==> src/rtl/avgiq_pkg.sv <==
// Shared definitions for the IQ-averaging capture sequencer: FSM states,
// control-word bit positions and the default maximum log2 averaging length.
package avgiq_pkg;

  typedef enum logic [1:0] {
    StIdle,
    StArm,
    StAccum,
    StDone
  } state_e;

  // Bit positions inside the software control word.
  localparam int unsigned START_BIT = 0;
  localparam int unsigned ABORT_BIT = 1;
  localparam int unsigned L_LSB     = 2;
  localparam int unsigned L_MSB     = 5;
  localparam int unsigned CH_LSB    = 8;

  // Largest supported log2 averaging length; larger requests clamp to this.
  localparam int unsigned LMAX = 12;

endpackage

==> src/rtl/avgiq_capture_ctrl_if.sv <==
// Sample-stream input and BRAM write port of the avgIQ capture sequencer.
// master: stream source / BRAM sink side. slave: the capture sequencer.
interface avgiq_capture_ctrl_if #(
  parameter int unsigned DW  = 16,
  parameter int unsigned CHW = 8,
  parameter int unsigned AW  = 10
);

  logic                 in_sync;
  logic                 in_valid;
  logic [CHW-1:0]       in_chan;
  logic signed [DW-1:0] in_i;
  logic signed [DW-1:0] in_q;

  logic                 bram_we;
  logic [AW-1:0]        bram_addr;
  logic [2*DW-1:0]      bram_data;

  modport master (
    output in_sync, in_valid, in_chan, in_i, in_q,
    input  bram_we, bram_addr, bram_data
  );

  modport slave (
    input  in_sync, in_valid, in_chan, in_i, in_q,
    output bram_we, bram_addr, bram_data
  );

endinterface

==> src/rtl/avgiq_accum.sv <==
// One signed averaging accumulator: clear (priority), add, and a combinational
// average of (accumulator + current sample) >>> shift.
// Build option: define AVGIQ_ROUND_EN for round-half-up instead of floor.
module avgiq_accum #(
  parameter int unsigned DW   = 16,
  parameter int unsigned LMAX = 12
) (
  input  logic                 clk_i,
  input  logic                 rst_ni,
  input  logic                 clr_i,
  input  logic                 add_i,
  input  logic signed [DW-1:0] smp_i,
  input  logic [3:0]           shift_i,
  output logic signed [DW-1:0] avg_o
);

  localparam int unsigned AccW = DW + LMAX;

  logic signed [AccW-1:0] acc_q, acc_d;
  logic signed [AccW:0]   rnd;
  logic signed [AccW:0]   sum;
  logic signed [AccW:0]   shifted;
  logic                   unused_hi;

  // Next accumulator value; clear wins so the last sample of a point restarts at zero.
  always_comb begin
    acc_d = acc_q;
    if (clr_i) begin
      acc_d = '0;
    end else if (add_i) begin
      acc_d = acc_q + AccW'(smp_i);
    end
  end

  // Average including the sample presented this cycle.
  always_comb begin
    rnd = '0;
`ifdef AVGIQ_ROUND_EN
    if (shift_i != 4'd0) begin
      rnd = (AccW + 1)'(1) << (shift_i - 4'd1);
    end
`endif
    sum     = (AccW + 1)'(acc_q) + (AccW + 1)'(smp_i) + rnd;
    shifted = sum >>> shift_i;
    avg_o   = shifted[DW-1:0];
  end

  assign unused_hi = ^shifted[AccW:DW];

  // Accumulator register.
  always_ff @(posedge clk_i or negedge rst_ni) begin
    if (!rst_ni) begin
      acc_q <= '0;
    end else begin
      acc_q <= acc_d;
    end
  end

endmodule

==> src/rtl/avgiq_capture_ctrl.sv <==
// avgIQ capture sequencer: selects one channel of the time-multiplexed I/Q
// stream, averages 2^L samples per point and writes N_PTS points to BRAM.
// Build option: AVGIQ_ROUND_EN (round-half-up averaging, see avgiq_accum).
module avgiq_capture_ctrl #(
  parameter int unsigned DW    = 16,
  parameter int unsigned CHW   = 8,
  parameter int unsigned AW    = 10,
  parameter int unsigned N_PTS = 1024,
  parameter int unsigned LMAX  = avgiq_pkg::LMAX
) (
  input  logic                user_clk,
  input  logic                user_rst_n,
  input  logic [31:0]         ctrl_word,
  avgiq_capture_ctrl_if.slave bus,
  output logic                busy,
  output logic                done,
  output logic [AW:0]         pt_count
);

  import avgiq_pkg::*;

  logic [31:0]          ctrl_q;
  state_e               state_q, state_d;
  logic [3:0]           l_q;
  logic [CHW-1:0]       chan_q;
  logic [LMAX-1:0]      cnt_q;
  logic [AW:0]          pt_count_q;
  logic                 bram_we_q;
  logic [AW-1:0]        bram_addr_q;
  logic [2*DW-1:0]      bram_data_q;

  logic                 start_edge;
  logic                 abort;
  logic [3:0]           l_req;
  logic [3:0]           l_clamp;
  logic                 chan_match;
  logic [LMAX:0]        pt_len;
  logic                 accept;
  logic                 start_cap;
  logic                 last_smp;
  logic                 acc_clr;
  logic signed [DW-1:0] avg_i, avg_q;
  logic                 unused_ctrl;

  assign unused_ctrl = ^ctrl_q[31:1];

  // Control-word decode and per-capture derived values.
  always_comb begin
    start_edge = ctrl_word[START_BIT] & ~ctrl_q[START_BIT];
    abort      = ctrl_word[ABORT_BIT];
    l_req      = ctrl_word[L_MSB:L_LSB];
    l_clamp    = (32'(l_req) > LMAX) ? 4'(LMAX) : l_req;
    chan_match = (bus.in_chan == chan_q);
    pt_len     = (LMAX + 1)'(1) << l_q;
  end

  // Next state and accept decision; abort overrides everything.
  always_comb begin
    state_d   = state_q;
    accept    = 1'b0;
    start_cap = 1'b0;
    unique case (state_q)
      StIdle, StDone: begin
        if (start_edge) begin
          state_d   = StArm;
          start_cap = 1'b1;
        end
      end
      StArm: begin
        if (bus.in_valid && bus.in_sync) begin
          state_d = StAccum;
          accept  = chan_match;
        end
      end
      StAccum: begin
        // Final write is already out; move on the cycle after it.
        if (pt_count_q == (AW + 1)'(N_PTS)) begin
          state_d = StDone;
        end else begin
          accept = bus.in_valid & chan_match;
        end
      end
      default: state_d = StIdle;
    endcase
    if (abort) begin
      state_d   = StIdle;
      accept    = 1'b0;
      start_cap = 1'b0;
    end
    last_smp = accept & (cnt_q == LMAX'(pt_len - 1'b1));
    acc_clr  = start_cap | abort | last_smp;
  end

  // Control register, state register and shadow settings.
  always_ff @(posedge user_clk or negedge user_rst_n) begin
    if (!user_rst_n) begin
      ctrl_q  <= '0;
      state_q <= StIdle;
      l_q     <= '0;
      chan_q  <= '0;
    end else begin
      ctrl_q  <= ctrl_word;
      state_q <= state_d;
      if (start_cap) begin
        l_q    <= l_clamp;
        chan_q <= ctrl_word[CH_LSB +: CHW];
      end
    end
  end

  // Sample-in-point counter and written-point counter.
  always_ff @(posedge user_clk or negedge user_rst_n) begin
    if (!user_rst_n) begin
      cnt_q      <= '0;
      pt_count_q <= '0;
    end else begin
      if (acc_clr) begin
        cnt_q <= '0;
      end else if (accept) begin
        cnt_q <= cnt_q + 1'b1;
      end
      if (start_cap) begin
        pt_count_q <= '0;
      end else if (last_smp) begin
        pt_count_q <= pt_count_q + 1'b1;
      end
    end
  end

  // BRAM write register: one-cycle strobe after the last sample of a point.
  always_ff @(posedge user_clk or negedge user_rst_n) begin
    if (!user_rst_n) begin
      bram_we_q   <= 1'b0;
      bram_addr_q <= '0;
      bram_data_q <= '0;
    end else begin
      bram_we_q <= last_smp;
      if (last_smp) begin
        bram_addr_q <= pt_count_q[AW-1:0];
        bram_data_q <= {avg_i, avg_q};
      end
    end
  end

  avgiq_accum #(
    .DW   (DW),
    .LMAX (LMAX)
  ) u_acc_i (
    .clk_i   (user_clk),
    .rst_ni  (user_rst_n),
    .clr_i   (acc_clr),
    .add_i   (accept),
    .smp_i   (bus.in_i),
    .shift_i (l_q),
    .avg_o   (avg_i)
  );

  avgiq_accum #(
    .DW   (DW),
    .LMAX (LMAX)
  ) u_acc_q (
    .clk_i   (user_clk),
    .rst_ni  (user_rst_n),
    .clr_i   (acc_clr),
    .add_i   (accept),
    .smp_i   (bus.in_q),
    .shift_i (l_q),
    .avg_o   (avg_q)
  );

  assign bus.bram_we   = bram_we_q;
  assign bus.bram_addr = bram_addr_q;
  assign bus.bram_data = bram_data_q;
  assign busy          = (state_q == StArm) || (state_q == StAccum);
  assign done          = (state_q == StDone);
  assign pt_count      = pt_count_q;

endmodule

==> src/flat_wrapper.sv <==
// flat-port wrapper written by rule: the top's interface ports become plain ports
module avgiq_capture_ctrl_flat import avgiq_pkg::*;
#(
  parameter int unsigned DW    = 16,
  parameter int unsigned CHW   = 8,
  parameter int unsigned AW    = 10,
  parameter int unsigned N_PTS = 1024,
  parameter int unsigned LMAX  = avgiq_pkg::LMAX
)
  (user_clk, user_rst_n, ctrl_word, busy, done, pt_count, bus_in_sync, bus_in_valid, bus_in_chan, bus_in_i, bus_in_q, bus_bram_we, bus_bram_addr, bus_bram_data);
  avgiq_capture_ctrl_if #(.DW(DW), .CHW(CHW), .AW(AW)) bus_i ();
  input  logic user_clk;
  input  logic user_rst_n;
  input  logic [31:0] ctrl_word;
  output logic busy;
  output logic done;
  output logic [AW:0] pt_count;
  input wire logic [$bits(bus_i.in_sync)-1:0] bus_in_sync;
  input wire logic [$bits(bus_i.in_valid)-1:0] bus_in_valid;
  input wire logic [$bits(bus_i.in_chan)-1:0] bus_in_chan;
  input wire logic [$bits(bus_i.in_i)-1:0] bus_in_i;
  input wire logic [$bits(bus_i.in_q)-1:0] bus_in_q;
  output wire logic [$bits(bus_i.bram_we)-1:0] bus_bram_we;
  output wire logic [$bits(bus_i.bram_addr)-1:0] bus_bram_addr;
  output wire logic [$bits(bus_i.bram_data)-1:0] bus_bram_data;
  assign bus_i.in_sync = bus_in_sync;
  assign bus_i.in_valid = bus_in_valid;
  assign bus_i.in_chan = bus_in_chan;
  assign bus_i.in_i = bus_in_i;
  assign bus_i.in_q = bus_in_q;
  assign bus_bram_we = bus_i.bram_we;
  assign bus_bram_addr = bus_i.bram_addr;
  assign bus_bram_data = bus_i.bram_data;
  avgiq_capture_ctrl #(.DW(DW), .CHW(CHW), .AW(AW), .N_PTS(N_PTS), .LMAX(LMAX)) u_core (.user_clk(user_clk), .user_rst_n(user_rst_n), .ctrl_word(ctrl_word), .bus(bus_i), .busy(busy), .done(done), .pt_count(pt_count));
endmodule
==> config.mk <==
export PLATFORM = asap7
export DESIGN_NAME = avgiq_capture_ctrl_flat
export DESIGN_NICKNAME = d
export VERILOG_FILES = /design/src/rtl/avgiq_pkg.sv /design/src/rtl/avgiq_capture_ctrl_if.sv /design/src/rtl/avgiq_accum.sv /design/src/rtl/avgiq_capture_ctrl.sv /design/src/flat_wrapper.sv
export SDC_FILE = /design/constraint.sdc
export NUM_CORES = 1
export LEC_CHECK = 0
export ABC_AREA = 1
export ABC_CLOCK_PERIOD_IN_PS = 1580
export BUFFER_PORTS_ARGS = -buffer_cell BUFx2_ASAP7_75t_R
export CAP_MARGIN = 20
export CORE_MARGIN = 1
export CORE_UTILIZATION = 60
export CORNER = TC
export DETAILED_ROUTE_END_ITERATION = 6
export MAX_ROUTING_LAYER = M5
export PLACE_DENSITY = 0.83
export SETUP_SLACK_MARGIN = 10.0
export SYNTH_ARGS = -nofsm -noshare
export SYNTH_HDL_FRONTEND = slang
export SYNTH_SLANG_ARGS = --single-unit
==> constraint.sdc <==
# times in ps, capacitances in fF
create_clock -name user_clk -period 1580 [get_ports user_clk]
set_clock_uncertainty 10 [all_clocks]
set_input_delay 474 -clock user_clk [delete_from_list [all_inputs] [get_ports user_clk]]
set_output_delay 474 -clock user_clk [all_outputs]
set_load 1 [all_outputs]
Word level (Yosys, flattened, before mapping) --
Cells that the tools add are included.
Cells by class: $add $sub $neg 7, magnitude comparators 1, eq/ne operators 9, shift operators 3, muxes and demuxes 21, bitwise operators 6, reduce and logical (&&, ||, !) cells 7
Operator list (number):
- two-way mux 28 bit | 4
- adder 28 x 16 -> 29 bit | 2
- >>> shifter 29 x 4 -> 16 bit | 2
- adder 28 x 16 -> 28 bit | 2
- two-way mux 12 bit | 2
- two-way mux 11 bit | 2
- adder 12 x 1 -> 12 bit (second input constant) | 1
- == test 12 bit | 1
- << shifter 1 x 4 -> 12 bit (first input constant) | 1
- subtractor 12 x 1 -> 12 bit (second input constant) | 1
- adder 11 x 1 -> 11 bit (second input constant) | 1
- == test 11 bit (second input constant) | 1
- inequality test 3 x 2 -> 1 bit (second input constant) | 3
- == test 8 bit | 1
- two-way mux 2 bit | 4
- two-way mux 1 bit | 6
- one-hot mux 2 bit (3 select lines) | 1
- == test 2 bit (second input constant) | 2
- greater-than comparator 4 bit (second input constant) | 1
- two-way mux 4 bit | 1
- nonzero test 2 bit | 2
- bitwise AND 1 bit | 3
- AND reduction 3 bit | 1
- == test 2 x 1 -> 1 bit (second input constant) | 1
- 7 further kinds | 8
Storage, ports and cells: flip-flop bits (word level) 137, bits of input ports 76, output and inout bits 56, word-level logic and storage cells 65

Logic depth before layout (Yosys ltp) --
Gate-level depths: netlist of the first run.
depth after elaboration 8, gate-level depth with buffers 20, gate-level depth less buffers 19

By module --
Synthesis of the first run repeated with hierarchy kept, for this count alone.
Second synthesis, totals: cell total of the unflattened synthesis 2031, area total of the unflattened synthesis 241.984 sq um
By module, submodules not included:
- avgiq_accum | times used 2, cells each 727, area an instance 82.202 sq um, sequential area each 10.614 sq um
- avgiq_capture_ctrl | times used 1, cells each 577, area an instance 77.580 sq um, sequential area each 30.705 sq um

Least setup slack after synthesis of the first run --
No wires, ideal clock.
kind input -> register, start input bus_in_q[15], end register u_core.bram_data_q[13] (netlist: u_core.bus.bram_data[13]), setup time 23.0 ps, arrival 909.6 ps, required time 1547.0 ps, slack 637.4 ps, cell stages on the path 17, buffers on the path 1, path through BUFx3 > XNOR2x2 > NAND2x1 > NOR2x1 > INVx1 > NOR2x1 > AND2x2 > NAND2x1 > AND2x2 > NOR2x1 > AO221x1 > FAx1 > AO21x1 > AO21x1 > AOI21x1 > NOR3x1 > AOI21x1
On the way: longest elaborated chain between the ends 2
RTL lines:
- start: declaration | line flat_wrapper.sv:22 | input wire logic [$bits(bus_i.in_q)-1:0] bus_in_q;
- adder 28 x 16 -> 29 bit | line avgiq_accum.sv:43 | sum = (AccW + 1)'(acc_q) + (AccW + 1)'(smp_i) + rnd;
- >>> shifter 29 x 4 -> 16 bit | line avgiq_accum.sv:44 | shifted = sum >>> shift_i;
- end signal: assignment | line avgiq_capture_ctrl.sv:140 | bram_data_q <= {avg_i, avg_q};
- end: declaration | line avgiq_capture_ctrl.sv:30 | logic [2*DW-1:0] bram_data_q;
No other way between the ends. A chain may end at the register's enable or synchronous reset.

Worst setup path after layout of the first run --
Ends and elaborated chain as after synthesis.

==> impl_metrics.prom, run 1 <==
# TYPE chip_impl_metric gauge
chip_impl_metric{name="dpl-instance-area",unit="um^2"} 231
chip_impl_metric{name="post-route-cell-area",unit="um^2"} 236
chip_impl_metric{name="dp_hpwl",unit="um"} 3670
chip_impl_metric{name="ctsHtreeMaxLevel",unit=""} 4
chip_impl_metric{name="highest_net_fanout_along_the_worst_path",unit=""} 14
chip_impl_metric{name="seq_total_area_yosys",unit="%"} 24.0
chip_impl_metric{name="core",unit="um^2"} 358
chip_impl_metric{name="grt_pass1_vias",unit=""} 15152
chip_impl_metric{name="total_leakage_power",unit="uW"} 0.183
chip_impl_metric{name="globalplace.congestion",unit=""} 0.657
chip_impl_metric{name="numClockSinks",unit=""} 137
chip_impl_metric{name="n_diodes",unit=""} 0
chip_impl_info{name="mostFrequentLayoutCells",value="INVx1_ASAP7_75t_R, NOR2x1_ASAP7_75t_R, AOI21x1_ASAP7_75t_R"} 1
chip_impl_info{name="yosys_most_used_dff",value="DFFASRHQNx1_ASAP7_75t_R"} 1
chip_impl_metric{name="placed_cells",unit=""} 2171
chip_impl_metric{name="cts_post_setup_buffers_inserted",unit=""} 0
chip_impl_metric{name="route.final.wire_length",unit="um"} 4600
chip_impl_metric{name="final_design_utilization",unit="%"} 65.9
chip_impl_metric{name="cts_hold_repair.buffers",unit=""} 0
chip_impl_info{name="startpoint_type",value="primary input"} 1
chip_impl_metric{name="worst_setup_hold_path_clk_slew",unit="ps"} 16
chip_impl_info{name="cp-end-kind",value="flop"} 1
chip_impl_metric{name="final.setup.tns",unit="ps"} 0
chip_impl_metric{name="clockPowerShare",unit="%"} 21.1
chip_impl_info{name="status",value="finished, final reports clean"} 1
chip_impl_metric{name="finalNetCount",unit=""} 2130
chip_impl_info{name="worst_setup_path_startpoint",value="bus_in_q[15]"} 1
chip_impl_metric{name="syn-cell-area",unit="um^2"} 217
chip_impl_metric{name="final.period_utilization",unit="%"} 58.8
chip_impl_metric{name="netSwitchingFraction",unit="%"} 51.3
chip_impl_metric{name="clock.fmax",unit="GHz"} 1.08
chip_impl_metric{name="number_of_instances_on_the_worst_hold_path",unit=""} 1
chip_impl_metric{name="worst_r2r_path_depth",unit=""} 12
chip_impl_metric{name="synth_top_area_share",unit="%"} 24.0
chip_impl_metric{name="die_width",unit="um"} 21.0
chip_impl_metric{name="std_cell_rows",unit=""} 70
chip_impl_metric{name="pwr_density_cell",unit="nW/um^2"} 2060
chip_impl_metric{name="start_util",unit="%"} 60.4
chip_impl_metric{name="overflow",unit=""} 0
chip_impl_metric{name="synthesis.instances",unit=""} 1837
chip_impl_metric{name="drv.max_cap_violation_count",unit=""} 0
chip_impl_metric{name="detail_route.drc_violations",unit=""} 0
chip_impl_metric{name="clock_latency",unit="ps"} 89
chip_impl_metric{name="area.growth.synth_to_final",unit="%"} 9.06
chip_impl_metric{name="hold_viol",unit=""} 0
chip_impl_metric{name="yosys_warnings",unit=""} 1
chip_impl_metric{name="stdcell_count",unit=""} 2202
chip_impl_metric{name="first_iter_violations",unit=""} 279
chip_impl_metric{name="dr.pass1.iters",unit=""} 3
chip_impl_metric{name="grt_use_total",unit="%"} 17.0
chip_impl_metric{name="total_switching_power",unit="uW"} 250
chip_impl_metric{name="async_reset_ff_share",unit="%"} 100
chip_impl_metric{name="antenna_left",unit=""} 0
chip_impl_metric{name="total_power",unit="uW"} 486
chip_impl_metric{name="grt_pass1_wl",unit="um"} 7400
chip_impl_metric{name="tritoncts.num_buffers",unit=""} 17
chip_impl_info{name="worstReg2RegEnd",value="u_core.u_acc_q.acc_q[18]$_DFFE_PN0P_"} 1
chip_impl_metric{name="die_outline_area",unit="um^2"} 441
chip_impl_metric{name="floorplan.io_pins",unit=""} 132
chip_impl_metric{name="ir_worst_vdd",unit="V"} 0.00122
chip_impl_metric{name="ys_types",unit=""} 40
chip_impl_metric{name="relSlewSlack",unit="%"} 23.8
chip_impl_info{name="layout.cells.most_common",value="INVx1_ASAP7_75t_R"} 1
chip_impl_metric{name="final.fill_count",unit=""} 1897
chip_impl_info{name="rsz0062_at_grt",value="no"} 1
chip_impl_metric{name="ratio_of_routed_vias_to_standard_cells",unit=""} 7.43
chip_impl_metric{name="die_y",unit="um"} 21.0
chip_impl_info{name="critical_path.endpoint",value="u_core.bus.bram_data[13]$_DFFE_PN0P_"} 1
chip_impl_info{name="worst_r2r_startpoint",value="u_core.l_q[2]$_DFFE_PN0P_"} 1
chip_impl_info{name="ys_top_cells_by_area",value="DFFASRHQNx1_ASAP7_75t_R, AOI21x1_ASAP7_75t_R, OAI21x1_ASAP7_75t_R, NOR2x1_ASAP7_75t_R, NAND2x1_ASAP7_75t_R"} 1
chip_impl_metric{name="report.final.slew_viol_count",unit=""} 0
chip_impl_info{name="timing.setup.critical_path_class",value="in -> reg"} 1
chip_impl_metric{name="share_of_layout_cells_above_drive_strength_1",unit="%"} 20.1
chip_impl_metric{name="cts_resized",unit=""} 0
chip_impl_info{name="synth_area_leader_cell",value="DFFASRHQNx1_ASAP7_75t_R"} 1
chip_impl_metric{name="yosys_register_bits",unit=""} 137
chip_impl_metric{name="detail_route.wl_per_cell",unit="um"} 2.09
chip_impl_metric{name="internal-power",unit="uW"} 236
chip_impl_metric{name="p_comb_share",unit="%"} 62.7
chip_impl_metric{name="dr_total_vias",unit=""} 16357
chip_impl_metric{name="post_synth.cell_area_avg",unit="um^2"} 0.118
chip_impl_metric{name="worst_pin_slew",unit="ps"} 244
chip_impl_info{name="ctsRootBufferMaster",value="BUFx4_ASAP7_75t_R"} 1
chip_impl_metric{name="critical_path_required",unit="ps"} 1632
chip_impl_metric{name="cts_max_path_buffers",unit=""} 2
chip_impl_metric{name="regToRegSetupSlack",unit="ps"} 835
chip_impl_info{name="tritoncts_clock_tree",value="built"} 1
chip_impl_metric{name="fin_crit",unit="ps"} 930
chip_impl_metric{name="placement.io_buffers",unit=""} 113
chip_impl_metric{name="grt_max_degree",unit=""} 108
chip_impl_info{name="hp-class",value="reg -> reg"} 1
chip_impl_metric{name="setup_violations",unit=""} 0
chip_impl_metric{name="seq_power_share",unit="%"} 16.2
chip_impl_metric{name="cp_data_arrival_time",unit="ps"} 982
worst min path at each step:
stage	from	to	slack, ps
finish	u_core.u_acc_i.acc_q[1]$_DFFE_PN0P_	u_core.u_acc_i.acc_q[1]$_DFFE_PN0P_	48
detailed placement	u_core.u_acc_i.acc_q[1]$_DFFE_PN0P_	u_core.u_acc_i.acc_q[1]$_DFFE_PN0P_	48
floorplan	u_core.u_acc_i.acc_q[1]$_DFFE_PN0P_	u_core.u_acc_i.acc_q[1]$_DFFE_PN0P_	46
CTS	u_core.u_acc_i.acc_q[1]$_DFFE_PN0P_	u_core.u_acc_i.acc_q[1]$_DFFE_PN0P_	48
global route	u_core.u_acc_i.acc_q[1]$_DFFE_PN0P_	u_core.u_acc_i.acc_q[1]$_DFFE_PN0P_	50
global placement	u_core.u_acc_i.acc_q[1]$_DFFE_PN0P_	u_core.u_acc_i.acc_q[1]$_DFFE_PN0P_	48
cell type report:
type                       count  area [um^2]  share of cell area (%)
inverter                     267         11.8                    5.01
sequential                   137         51.9                    22.0
multi-input combinational   1365          147                    62.3
clock buffer                  20         3.95                    1.67
tie                          137         5.99                    2.54
tap                          140         4.08                    1.73
timing repair buffer         125         9.90                    4.19
clock inverter                11         1.27                   0.537
layer usage:
layer	global-route usage (%)	vias to the layer above	routed length [um]
M4	3.26	88	549
M3	27.7	998	2350
M2	30.5	8991	1620
M7	-	-	0
M6	-	0	0
M1	-	6280	-
M5	1.96	0	79
critical path, stage by stage:
cell	delay, ps
BUFx2_ASAP7_75t_R	40
XNOR2x2_ASAP7_75t_R	57
NAND2x1_ASAP7_75t_R	26
NOR2x1_ASAP7_75t_R	17
INVx1_ASAP7_75t_R	20
NOR2x1_ASAP7_75t_R	19
AND2x2_ASAP7_75t_R	25
NAND2x1_ASAP7_75t_R	19
AND2x2_ASAP7_75t_R	26
NOR2x1_ASAP7_75t_R	9
AO221x1_ASAP7_75t_R	34
FAx1_ASAP7_75t_R	84
AO21x1_ASAP7_75t_R	41
AO21x1_ASAP7_75t_R	27
AOI21x1_ASAP7_75t_R	16
NOR3x1_ASAP7_75t_R	25
AOI21x1_ASAP7_75t_R	16
cell usage after synthesis, types with 3 or more instances:
| cell | count |
|---|---|
| INVx1_ASAP7_75t_R | 261 |
| NOR2x1_ASAP7_75t_R | 224 |
| AOI21x1_ASAP7_75t_R | 212 |
| NAND2x1_ASAP7_75t_R | 201 |
| OAI21x1_ASAP7_75t_R | 194 |
| DFFASRHQNx1_ASAP7_75t_R | 137 |
| AO21x1_ASAP7_75t_R | 126 |
| AND2x2_ASAP7_75t_R | 91 |
| XOR2x2_ASAP7_75t_R | 63 |
| OAI22x1_ASAP7_75t_R | 43 |
| BUFx2_ASAP7_75t_R | 40 |
| XNOR2x2_ASAP7_75t_R | 39 |
| OA21x2_ASAP7_75t_R | 34 |
| NAND3x1_ASAP7_75t_R | 31 |
| AND3x1_ASAP7_75t_R | 29 |
| BUFx3_ASAP7_75t_R | 16 |
| OR3x1_ASAP7_75t_R | 15 |
| NOR3x1_ASAP7_75t_R | 8 |
| AND4x1_ASAP7_75t_R | 6 |
| AOI211x1_ASAP7_75t_R | 6 |
| INVx2_ASAP7_75t_R | 6 |
| OA211x2_ASAP7_75t_R | 6 |
| OR2x2_ASAP7_75t_R | 6 |
| NAND2x2_ASAP7_75t_R | 5 |
| AOI22x1_ASAP7_75t_R | 4 |
| BUFx5_ASAP7_75t_R | 4 |
| FAx1_ASAP7_75t_R | 4 |
| AND5x1_ASAP7_75t_R | 3 |
| BUFx4_ASAP7_75t_R | 3 |
| OR4x1_ASAP7_75t_R | 3 |
kinds of logic (layout without fill, tap and decap cells):
group	count (synthesis)	count (layout)	share of synthesized area [%]
other	1	137	0.0202
AO/OA/AOI/OAI	629	629	32.8
flip-flops	137	137	24.0
adder cells (fa/ha/maj)	4	4	0.377
AND/OR/NAND/NOR	630	630	27.2
XOR/XNOR	102	102	7.56
buffers and inverters	334	423	8.03
power groups by stage:
stage / sequential (uW) / clock, uW / combinational [uW]
6_report: 78.8 / 103 / 305
3_5_place_dp: 80.5 / 0 / 302
2_1_floorplan: 80.7 / 0 / 278
3_3_place_gp: 80.2 / 0 / 282
4_1_cts: 78.9 / 103 / 302
5_1_grt: 79.1 / 106 / 318
state kept, by name (all words and copies together), names as in the netlist, 4 cells and up:
| name | cells |
|---|---|
| u_core.pt_count | 11 |
| u_core.l_q | 4 |
| u_core.bus.bram_addr | 10 |
| u_core.u_acc_i.acc_q | 28 |
| u_core.bus.bram_data | 32 |
| u_core.chan_q | 8 |
| u_core.u_acc_q.acc_q | 28 |
| u_core.cnt_q | 12 |
stage by stage:
| stage | hold WS [ps] | setup slack (ps) |
|---|---|---|
| finish | 47.5 | 650 |
| global route | 49.5 | 633 |
| CTS | 47.7 | 658 |
| detailed placement | 48.1 | 567 |
| global placement | 47.7 | 575 |
| floorplan | 46.4 | 637 |
Power figures use the tool's default switching activity.
==> inputs of run 2 (changes only) <==
--- a/config.mk
+++ b/config.mk
@@ -6,15 +6,15 @@
 export NUM_CORES = 1
 export LEC_CHECK = 0
 export ABC_AREA = 1
-export ABC_CLOCK_PERIOD_IN_PS = 1580
+export ABC_CLOCK_PERIOD_IN_PS = 780
 export BUFFER_PORTS_ARGS = -buffer_cell BUFx2_ASAP7_75t_R
 export CAP_MARGIN = 20
 export CORE_MARGIN = 1
-export CORE_UTILIZATION = 60
+export CORE_UTILIZATION = 56
 export CORNER = TC
 export DETAILED_ROUTE_END_ITERATION = 6
 export MAX_ROUTING_LAYER = M5
-export PLACE_DENSITY = 0.83
+export PLACE_DENSITY = 0.81
 export SETUP_SLACK_MARGIN = 10.0
 export SYNTH_ARGS = -nofsm -noshare
 export SYNTH_HDL_FRONTEND = slang
==> constraint.sdc (replaced) <==
# times in ps, capacitances in fF
create_clock -name user_clk -period 780 [get_ports user_clk]
set_clock_uncertainty 10 [all_clocks]
set_input_delay 234 -clock user_clk [delete_from_list [all_inputs] [get_ports user_clk]]
set_output_delay 234 -clock user_clk [all_outputs]
set_load 1 [all_outputs]
==> impl_metrics.prom, run 2 (synthesis gave the netlist of run 1 again) <==
# TYPE chip_impl_metric gauge
chip_impl_metric{name="final_design_utilization",unit="%"} 62.5
chip_impl_info{name="cp-end-kind",value="flop"} 1
chip_impl_metric{name="area.growth.synth_to_final",unit="%"} 10.0
chip_impl_metric{name="die_y",unit="um"} 21.7
chip_impl_metric{name="grt_max_degree",unit=""} 76
chip_impl_metric{name="clock_latency",unit="ps"} 93
chip_impl_metric{name="placement.io_buffers",unit=""} 113
chip_impl_info{name="routed.top_layer",value="M5"} 1
chip_impl_metric{name="std_cell_rows",unit=""} 72
chip_impl_metric{name="dr_wl_m4",unit="um"} 479
chip_impl_info{name="hp-class",value="reg -> reg"} 1
chip_impl_metric{name="detail_route.drc_violations",unit=""} 0
chip_impl_metric{name="setup_violations",unit=""} 0
chip_impl_info{name="ctsRootBufferMaster",value="BUFx4_ASAP7_75t_R"} 1
chip_impl_metric{name="drv.max_cap_violation_count",unit=""} 0
chip_impl_info{name="timing.setup.critical_path_class",value="in -> reg"} 1
chip_impl_metric{name="share_of_layout_cells_above_drive_strength_1",unit="%"} 20.5
chip_impl_info{name="tritoncts_clock_tree",value="built"} 1
chip_impl_metric{name="grt_pass1_wl",unit="um"} 7490
chip_impl_metric{name="clock.fmax",unit="GHz"} 1.47
chip_impl_info{name="worst_r2r_startpoint",value="u_core.l_q[2]$_DFFE_PN0P_"} 1
chip_impl_metric{name="overflow",unit=""} 0
chip_impl_metric{name="largest_register_ffs",unit=""} 32
chip_impl_metric{name="final-seq-area",unit="um^2"} 51.9
chip_impl_metric{name="first_iter_violations",unit=""} 276
chip_impl_metric{name="report.final.slew_viol_count",unit=""} 0
chip_impl_metric{name="cts_post_setup_buffers_inserted",unit=""} 0
chip_impl_metric{name="cp_data_arrival_time",unit="ps"} 738
chip_impl_metric{name="worst_pin_slew",unit="ps"} 260
chip_impl_metric{name="grt_pass1_vias",unit=""} 14910
chip_impl_metric{name="dp_hpwl",unit="um"} 3760
chip_impl_metric{name="start_util",unit="%"} 56.8
chip_impl_metric{name="total_leakage_power",unit="uW"} 0.184
chip_impl_info{name="worst_setup_path_startpoint",value="bus_in_q[15]"} 1
chip_impl_metric{name="cts_hold_repair.buffers",unit=""} 0
chip_impl_metric{name="final.setup.tns",unit="ps"} 0
chip_impl_info{name="layout.cells.most_common",value="INVx1_ASAP7_75t_R"} 1
chip_impl_metric{name="grt_use_total",unit="%"} 15.9
chip_impl_metric{name="die_outline_area",unit="um^2"} 469
chip_impl_metric{name="route.final.wire_length",unit="um"} 4670
chip_impl_info{name="mostFrequentLayoutCells",value="INVx1_ASAP7_75t_R, NOR2x1_ASAP7_75t_R, AOI21x1_ASAP7_75t_R"} 1
chip_impl_metric{name="final.period_utilization",unit="%"} 87.3
chip_impl_metric{name="finalNetCount",unit=""} 2138
chip_impl_metric{name="antenna_left",unit=""} 0
chip_impl_metric{name="cts_resized",unit=""} 0
chip_impl_metric{name="dr_total_vias",unit=""} 16342
chip_impl_metric{name="numClockSinks",unit=""} 137
chip_impl_metric{name="globalplace.congestion",unit=""} 0.707
chip_impl_metric{name="multi_input_comb_area",unit="um^2"} 147
chip_impl_metric{name="route.m3.wl",unit="um"} 2380
chip_impl_metric{name="ctsHtreeMaxLevel",unit=""} 4
chip_impl_metric{name="hold_viol",unit=""} 0
chip_impl_metric{name="relSlewSlack",unit="%"} 18.7
chip_impl_metric{name="critical_path_required",unit="ps"} 837
chip_impl_info{name="startpoint_type",value="primary input"} 1
chip_impl_metric{name="highest_net_fanout_along_the_worst_path",unit=""} 14
chip_impl_metric{name="n_diodes",unit=""} 0
chip_impl_metric{name="worst_setup_hold_path_clk_slew",unit="ps"} 16
chip_impl_metric{name="ir_worst_vdd",unit="V"} 0.00242
chip_impl_info{name="worstHoldStart",value="u_core.u_acc_i.acc_q[1]$_DFFE_PN0P_"} 1
chip_impl_info{name="rsz0062_at_grt",value="no"} 1
chip_impl_metric{name="wire_length_on_m2",unit="um"} 1710
chip_impl_metric{name="fin_crit",unit="ps"} 681
chip_impl_info{name="status",value="finished, final reports clean"} 1
chip_impl_metric{name="floorplan.io_pins",unit=""} 132
chip_impl_metric{name="post-route-cell-area",unit="um^2"} 238
chip_impl_metric{name="tritoncts.num_buffers",unit=""} 17
chip_impl_metric{name="number_of_instances_on_the_worst_hold_path",unit=""} 1
chip_impl_metric{name="detail_route.wl_per_cell",unit="um"} 2.11
chip_impl_metric{name="pwr_density_cell",unit="nW/um^2"} 4000
chip_impl_metric{name="cts_max_path_buffers",unit=""} 2
chip_impl_metric{name="worst_r2r_path_depth",unit=""} 10
chip_impl_metric{name="die_width",unit="um"} 21.7
chip_impl_metric{name="final.fill_count",unit=""} 2029
chip_impl_metric{name="core",unit="um^2"} 381
chip_impl_metric{name="dpl-instance-area",unit="um^2"} 231
chip_impl_metric{name="dr.pass1.iters",unit=""} 4
chip_impl_metric{name="ratio_of_routed_vias_to_standard_cells",unit=""} 7.38
-- run 2: critical path, stage by stage --
cell,delay [ps]
BUFx2_ASAP7_75t_R,41
XNOR2x2_ASAP7_75t_R,57
NAND2x1_ASAP7_75t_R,27
NOR2x1_ASAP7_75t_R,16
INVx1_ASAP7_75t_R,19
NOR2x1_ASAP7_75t_R,18
AND2x2_ASAP7_75t_R,25
NAND2x1_ASAP7_75t_R,18
AND2x2_ASAP7_75t_R,25
NOR2x1_ASAP7_75t_R,9
AO221x1_ASAP7_75t_R,34
FAx1_ASAP7_75t_R,87
AO21x1_ASAP7_75t_R,41
AO21x1_ASAP7_75t_R,26
AOI21x1_ASAP7_75t_R,16
NOR3x1_ASAP7_75t_R,25
AOI21x1_ASAP7_75t_R,16
-- run 2: per-layer routing --
layer  track usage, %  up-vias
M7                  -        -
M6                  -        0
M5               2.23        0
M4               2.39       97
M3               25.3      960
M2               29.2     8989
M1                  -     6296
-- run 2: where the power goes --
group	internal (uW)	total [uW]	switching, uW
Combinational	203	571	369
Sequential	148	168	19.4
Clock	107	213	105
Total	459	952	493
-- run 2: worst paths after layout --
check / end / slack [ps]
max: u_core.bus.bram_data[13]$_DFFE_PN0P_ / 99
min: u_core.u_acc_i.acc_q[1]$_DFFE_PN0P_ / 48
max reg2reg: u_core.u_acc_q.acc_q[11]$_DFFE_PN0P_ / 160
min reg2reg: u_core.u_acc_i.acc_q[1]$_DFFE_PN0P_ / 48
min in group asynchronous: u_core.u_acc_i.acc_q[5]$_DFFE_PN0P_ / 172
max in group asynchronous: u_core.bus.bram_data[20]$_DFFE_PN0P_ / 440
-- run 2: cell type report --
class | count | area share (%)
clock buffer | 18 | 1.50
clock inverter | 14 | 1.36
inverter | 267 | 4.97
multi-input combinational | 1365 | 61.8
sequential | 137 | 21.8
tap | 144 | 1.76
tie | 137 | 2.52
timing repair buffer | 133 | 4.30
-- run 2: through the flow --
stage          setup slack [ps]  total power (uW)  hold slack [ps]  std cells
6_report                   99.3               952             47.9       2215
5_1_grt                    88.6               987             48.9       2215
4_1_cts                     103               950             47.8       2215
3_5_place_dp               10.8               737             48.0       2183
3_3_place_gp               14.6               730             47.8       2183
2_1_floorplan              77.4               727             46.4       1973
==> inputs of run 3 (changes only) <==
--- a/config.mk
+++ b/config.mk
@@ -12,6 +12,8 @@
 export CORE_MARGIN = 1
 export CORE_UTILIZATION = 56
 export CORNER = TC
+export CTS_BUF_LIST = BUFx4_ASAP7_75t_R BUFx8_ASAP7_75t_R BUFx16f_ASAP7_75t_R
+export CTS_CLUSTER_DIAMETER = 40
 export DETAILED_ROUTE_END_ITERATION = 6
 export MAX_ROUTING_LAYER = M5
 export PLACE_DENSITY = 0.81
==> impl_metrics.prom, run 3 (synthesis gave the netlist of run 1 again) <==
# TYPE chip_impl_metric gauge
chip_impl_info{name="rsz0062_at_grt",value="no"} 1
chip_impl_metric{name="detail_route.wl_per_cell",unit="um"} 2.13
chip_impl_metric{name="drv.max_cap_violation_count",unit=""} 0
chip_impl_metric{name="route.final.wire_length",unit="um"} 4710
chip_impl_metric{name="p_comb_share",unit="%"} 56.3
chip_impl_info{name="crit_path_frequent_cell",value="NOR2x1_ASAP7_75t_R"} 1
chip_impl_metric{name="critical_path.n_buffers_inverters",unit=""} 2
chip_impl_metric{name="multi_input_comb_area",unit="um^2"} 147
chip_impl_metric{name="core",unit="um^2"} 381
chip_impl_metric{name="grt_max_degree",unit=""} 76
chip_impl_metric{name="critical_path.max_stage_delay",unit="ps"} 88
chip_impl_metric{name="total_leakage_power",unit="uW"} 0.187
chip_impl_metric{name="clockPowerShare",unit="%"} 27.1
chip_impl_metric{name="final.fill_count",unit=""} 2008
chip_impl_info{name="cp-end-kind",value="flop"} 1
chip_impl_info{name="mostFrequentLayoutCells",value="INVx1_ASAP7_75t_R, NOR2x1_ASAP7_75t_R, AOI21x1_ASAP7_75t_R"} 1
chip_impl_info{name="timing.setup.critical_path_class",value="in -> reg"} 1
chip_impl_metric{name="internal-power",unit="uW"} 510
chip_impl_metric{name="numClockSinks",unit=""} 137
chip_impl_metric{name="largest_register_ffs",unit=""} 32
chip_impl_metric{name="clock.fmax",unit="GHz"} 1.48
chip_impl_info{name="startpoint_type",value="primary input"} 1
chip_impl_metric{name="final.period_utilization",unit="%"} 86.7
chip_impl_info{name="critPathTopFamily",value="simple AND/OR/NAND/NOR gates"} 1
chip_impl_info{name="cp_cell_instances",value="BUFx2 > XNOR2x2 > NAND2x1 > NOR2x1 > INVx1 > NOR2x1 > AND2x2 > NAND2x1 > AND2x2 > NOR2x1 > AO221x1 > FAx1 > AO21x1 > AO21x1 > AOI21x1 > NOR3x1 > AOI21x1"} 1
chip_impl_info{name="tritoncts_clock_tree",value="built"} 1
chip_impl_metric{name="highest_net_fanout_along_the_worst_path",unit=""} 14
chip_impl_info{name="critPathSlowestCell",value="FAx1_ASAP7_75t_R"} 1
chip_impl_metric{name="tritoncts.num_buffers",unit=""} 17
chip_impl_metric{name="cts_resized",unit=""} 0
chip_impl_metric{name="final-seq-area",unit="um^2"} 51.9
chip_impl_metric{name="detail_route.drc_violations",unit=""} 0
chip_impl_info{name="hp-class",value="reg -> reg"} 1
chip_impl_metric{name="cp_data_arrival_time",unit="ps"} 743
chip_impl_info{name="status",value="finished, final reports clean"} 1
chip_impl_metric{name="ratio_of_routed_vias_to_standard_cells",unit=""} 7.42
chip_impl_metric{name="die_width",unit="um"} 21.7
chip_impl_metric{name="clock_latency",unit="ps"} 112
chip_impl_metric{name="dp_hpwl",unit="um"} 3760
chip_impl_metric{name="start_util",unit="%"} 56.8
chip_impl_metric{name="grt_pass1_vias",unit=""} 14946
chip_impl_metric{name="share_of_layout_cells_above_drive_strength_1",unit="%"} 20.5
chip_impl_metric{name="ctsHtreeMaxLevel",unit=""} 4
chip_impl_metric{name="finalNetCount",unit=""} 2138
chip_impl_metric{name="cts_max_path_buffers",unit=""} 2
chip_impl_metric{name="area.growth.synth_to_final",unit="%"} 10.8
chip_impl_metric{name="dr_total_vias",unit=""} 16428
chip_impl_info{name="ctsRootBufferMaster",value="BUFx4_ASAP7_75t_R"} 1
chip_impl_metric{name="total_switching_power",unit="uW"} 506
chip_impl_metric{name="setup_violations",unit=""} 0
chip_impl_metric{name="die_outline_area",unit="um^2"} 469
chip_impl_metric{name="final_design_utilization",unit="%"} 63.0
chip_impl_metric{name="netSwitchingFraction",unit="%"} 49.8
chip_impl_metric{name="worst_setup_hold_path_clk_slew",unit="ps"} 14
chip_impl_metric{name="cts_post_setup_buffers_inserted",unit=""} 0
chip_impl_metric{name="ir_worst_vdd",unit="V"} 0.00274
chip_impl_metric{name="placement.io_buffers",unit=""} 113
chip_impl_metric{name="floorplan.io_pins",unit=""} 132
chip_impl_metric{name="cts_hold_repair.buffers",unit=""} 0
chip_impl_metric{name="dr.pass1.iters",unit=""} 4
chip_impl_metric{name="globalplace.congestion",unit=""} 0.707
chip_impl_metric{name="post-route-cell-area",unit="um^2"} 240
chip_impl_metric{name="seq_power_share",unit="%"} 16.6
chip_impl_metric{name="fin_crit",unit="ps"} 676
chip_impl_metric{name="grt_use_total",unit="%"} 16.0
chip_impl_metric{name="pwr_density_cell",unit="nW/um^2"} 4230
chip_impl_metric{name="critical_path_required",unit="ps"} 847
chip_impl_metric{name="first_iter_violations",unit=""} 272
chip_impl_info{name="layout.cells.most_common",value="INVx1_ASAP7_75t_R"} 1
chip_impl_metric{name="worst_pin_slew",unit="ps"} 273
chip_impl_metric{name="report.final.slew_viol_count",unit=""} 0
chip_impl_metric{name="std_cell_rows",unit=""} 72
chip_impl_metric{name="antenna_left",unit=""} 0
chip_impl_metric{name="grt_pass1_wl",unit="um"} 7550
chip_impl_metric{name="dpl-instance-area",unit="um^2"} 231
chip_impl_metric{name="overflow",unit=""} 0
chip_impl_metric{name="die_y",unit="um"} 21.7
chip_impl_metric{name="n_diodes",unit=""} 0
chip_impl_metric{name="fin_worst_hold_slack",unit="ps"} 48.0
chip_impl_metric{name="final.setup.tns",unit="ps"} 0
chip_impl_metric{name="hold_viol",unit=""} 0
chip_impl_metric{name="relSlewSlack",unit="%"} 14.8
[run 3: cell types whose count changed in the layout (fill, tap and decap cells not counted)]
cell | before | now
INVx2_ASAP7_75t_R | 7 | 8
BUFx10_ASAP7_75t_R | 17 | 0
BUFx16f_ASAP7_75t_R | 0 | 16
[run 3: layout make-up]
class                   count  area share, %
clock buffers              17           2.18
clock inverters            15           1.37
inverters                 267           4.93
multi-input cells        1365           61.3
flip-flops and latches    137           21.6
well taps                 144           1.75
tie cells                 137           2.50
repair buffers            133           4.27
[run 3: power by group through the flow]
stage / Sequential, uW / Clock [uW] / Combinational [uW]
finish: 168 / 276 / 572
global route: 169 / 285 / 597
CTS: 168 / 277 / 568
detailed placement: 171 / 0 / 566
global placement: 171 / 0 / 559
floorplan: 163 / 0 / 564
[run 3: worst paths after layout]
check / slack (ps) / startpoint / to / cells after the start
setup / recovery: 104 / bus_in_q[15] / u_core.bus.bram_data[13]$_DFFE_PN0P_ / 17
min in group asynchronous: 150 / user_rst_n / u_core.u_acc_i.acc_q[5]$_DFFE_PN0P_ / 1
hold reg to reg: 48 / u_core.u_acc_i.acc_q[1]$_DFFE_PN0P_ / u_core.u_acc_i.acc_q[1]$_DFFE_PN0P_ / 1
max in group asynchronous: 453 / user_rst_n / u_core.bus.bram_data[17]$_DFFE_PN0P_ / 2
setup reg to reg: 145 / u_core.l_q[2]$_DFFE_PN0P_ / u_core.u_acc_q.acc_q[27]$_DFFE_PN0P_ / 10
hold / removal: 48 / u_core.u_acc_i.acc_q[1]$_DFFE_PN0P_ / u_core.u_acc_i.acc_q[1]$_DFFE_PN0P_ / 1
[run 3: per-layer routing]
metal  routed length, um  track usage [%]
M3                  2420             25.6
M2                  1730             29.5
M6                     0                -
M5                    90             2.50
M7                     0                -
M4                   467             1.84
[run 3: through the flow]
stage               power (uW)  cells  setup WS (ps)
floorplan                  727   1973           77.4
global placement           730   2183           14.6
detailed placement         737   2183           10.8
CTS                       1010   2215            111
global route              1050   2215           95.8
finish                    1020   2215            104
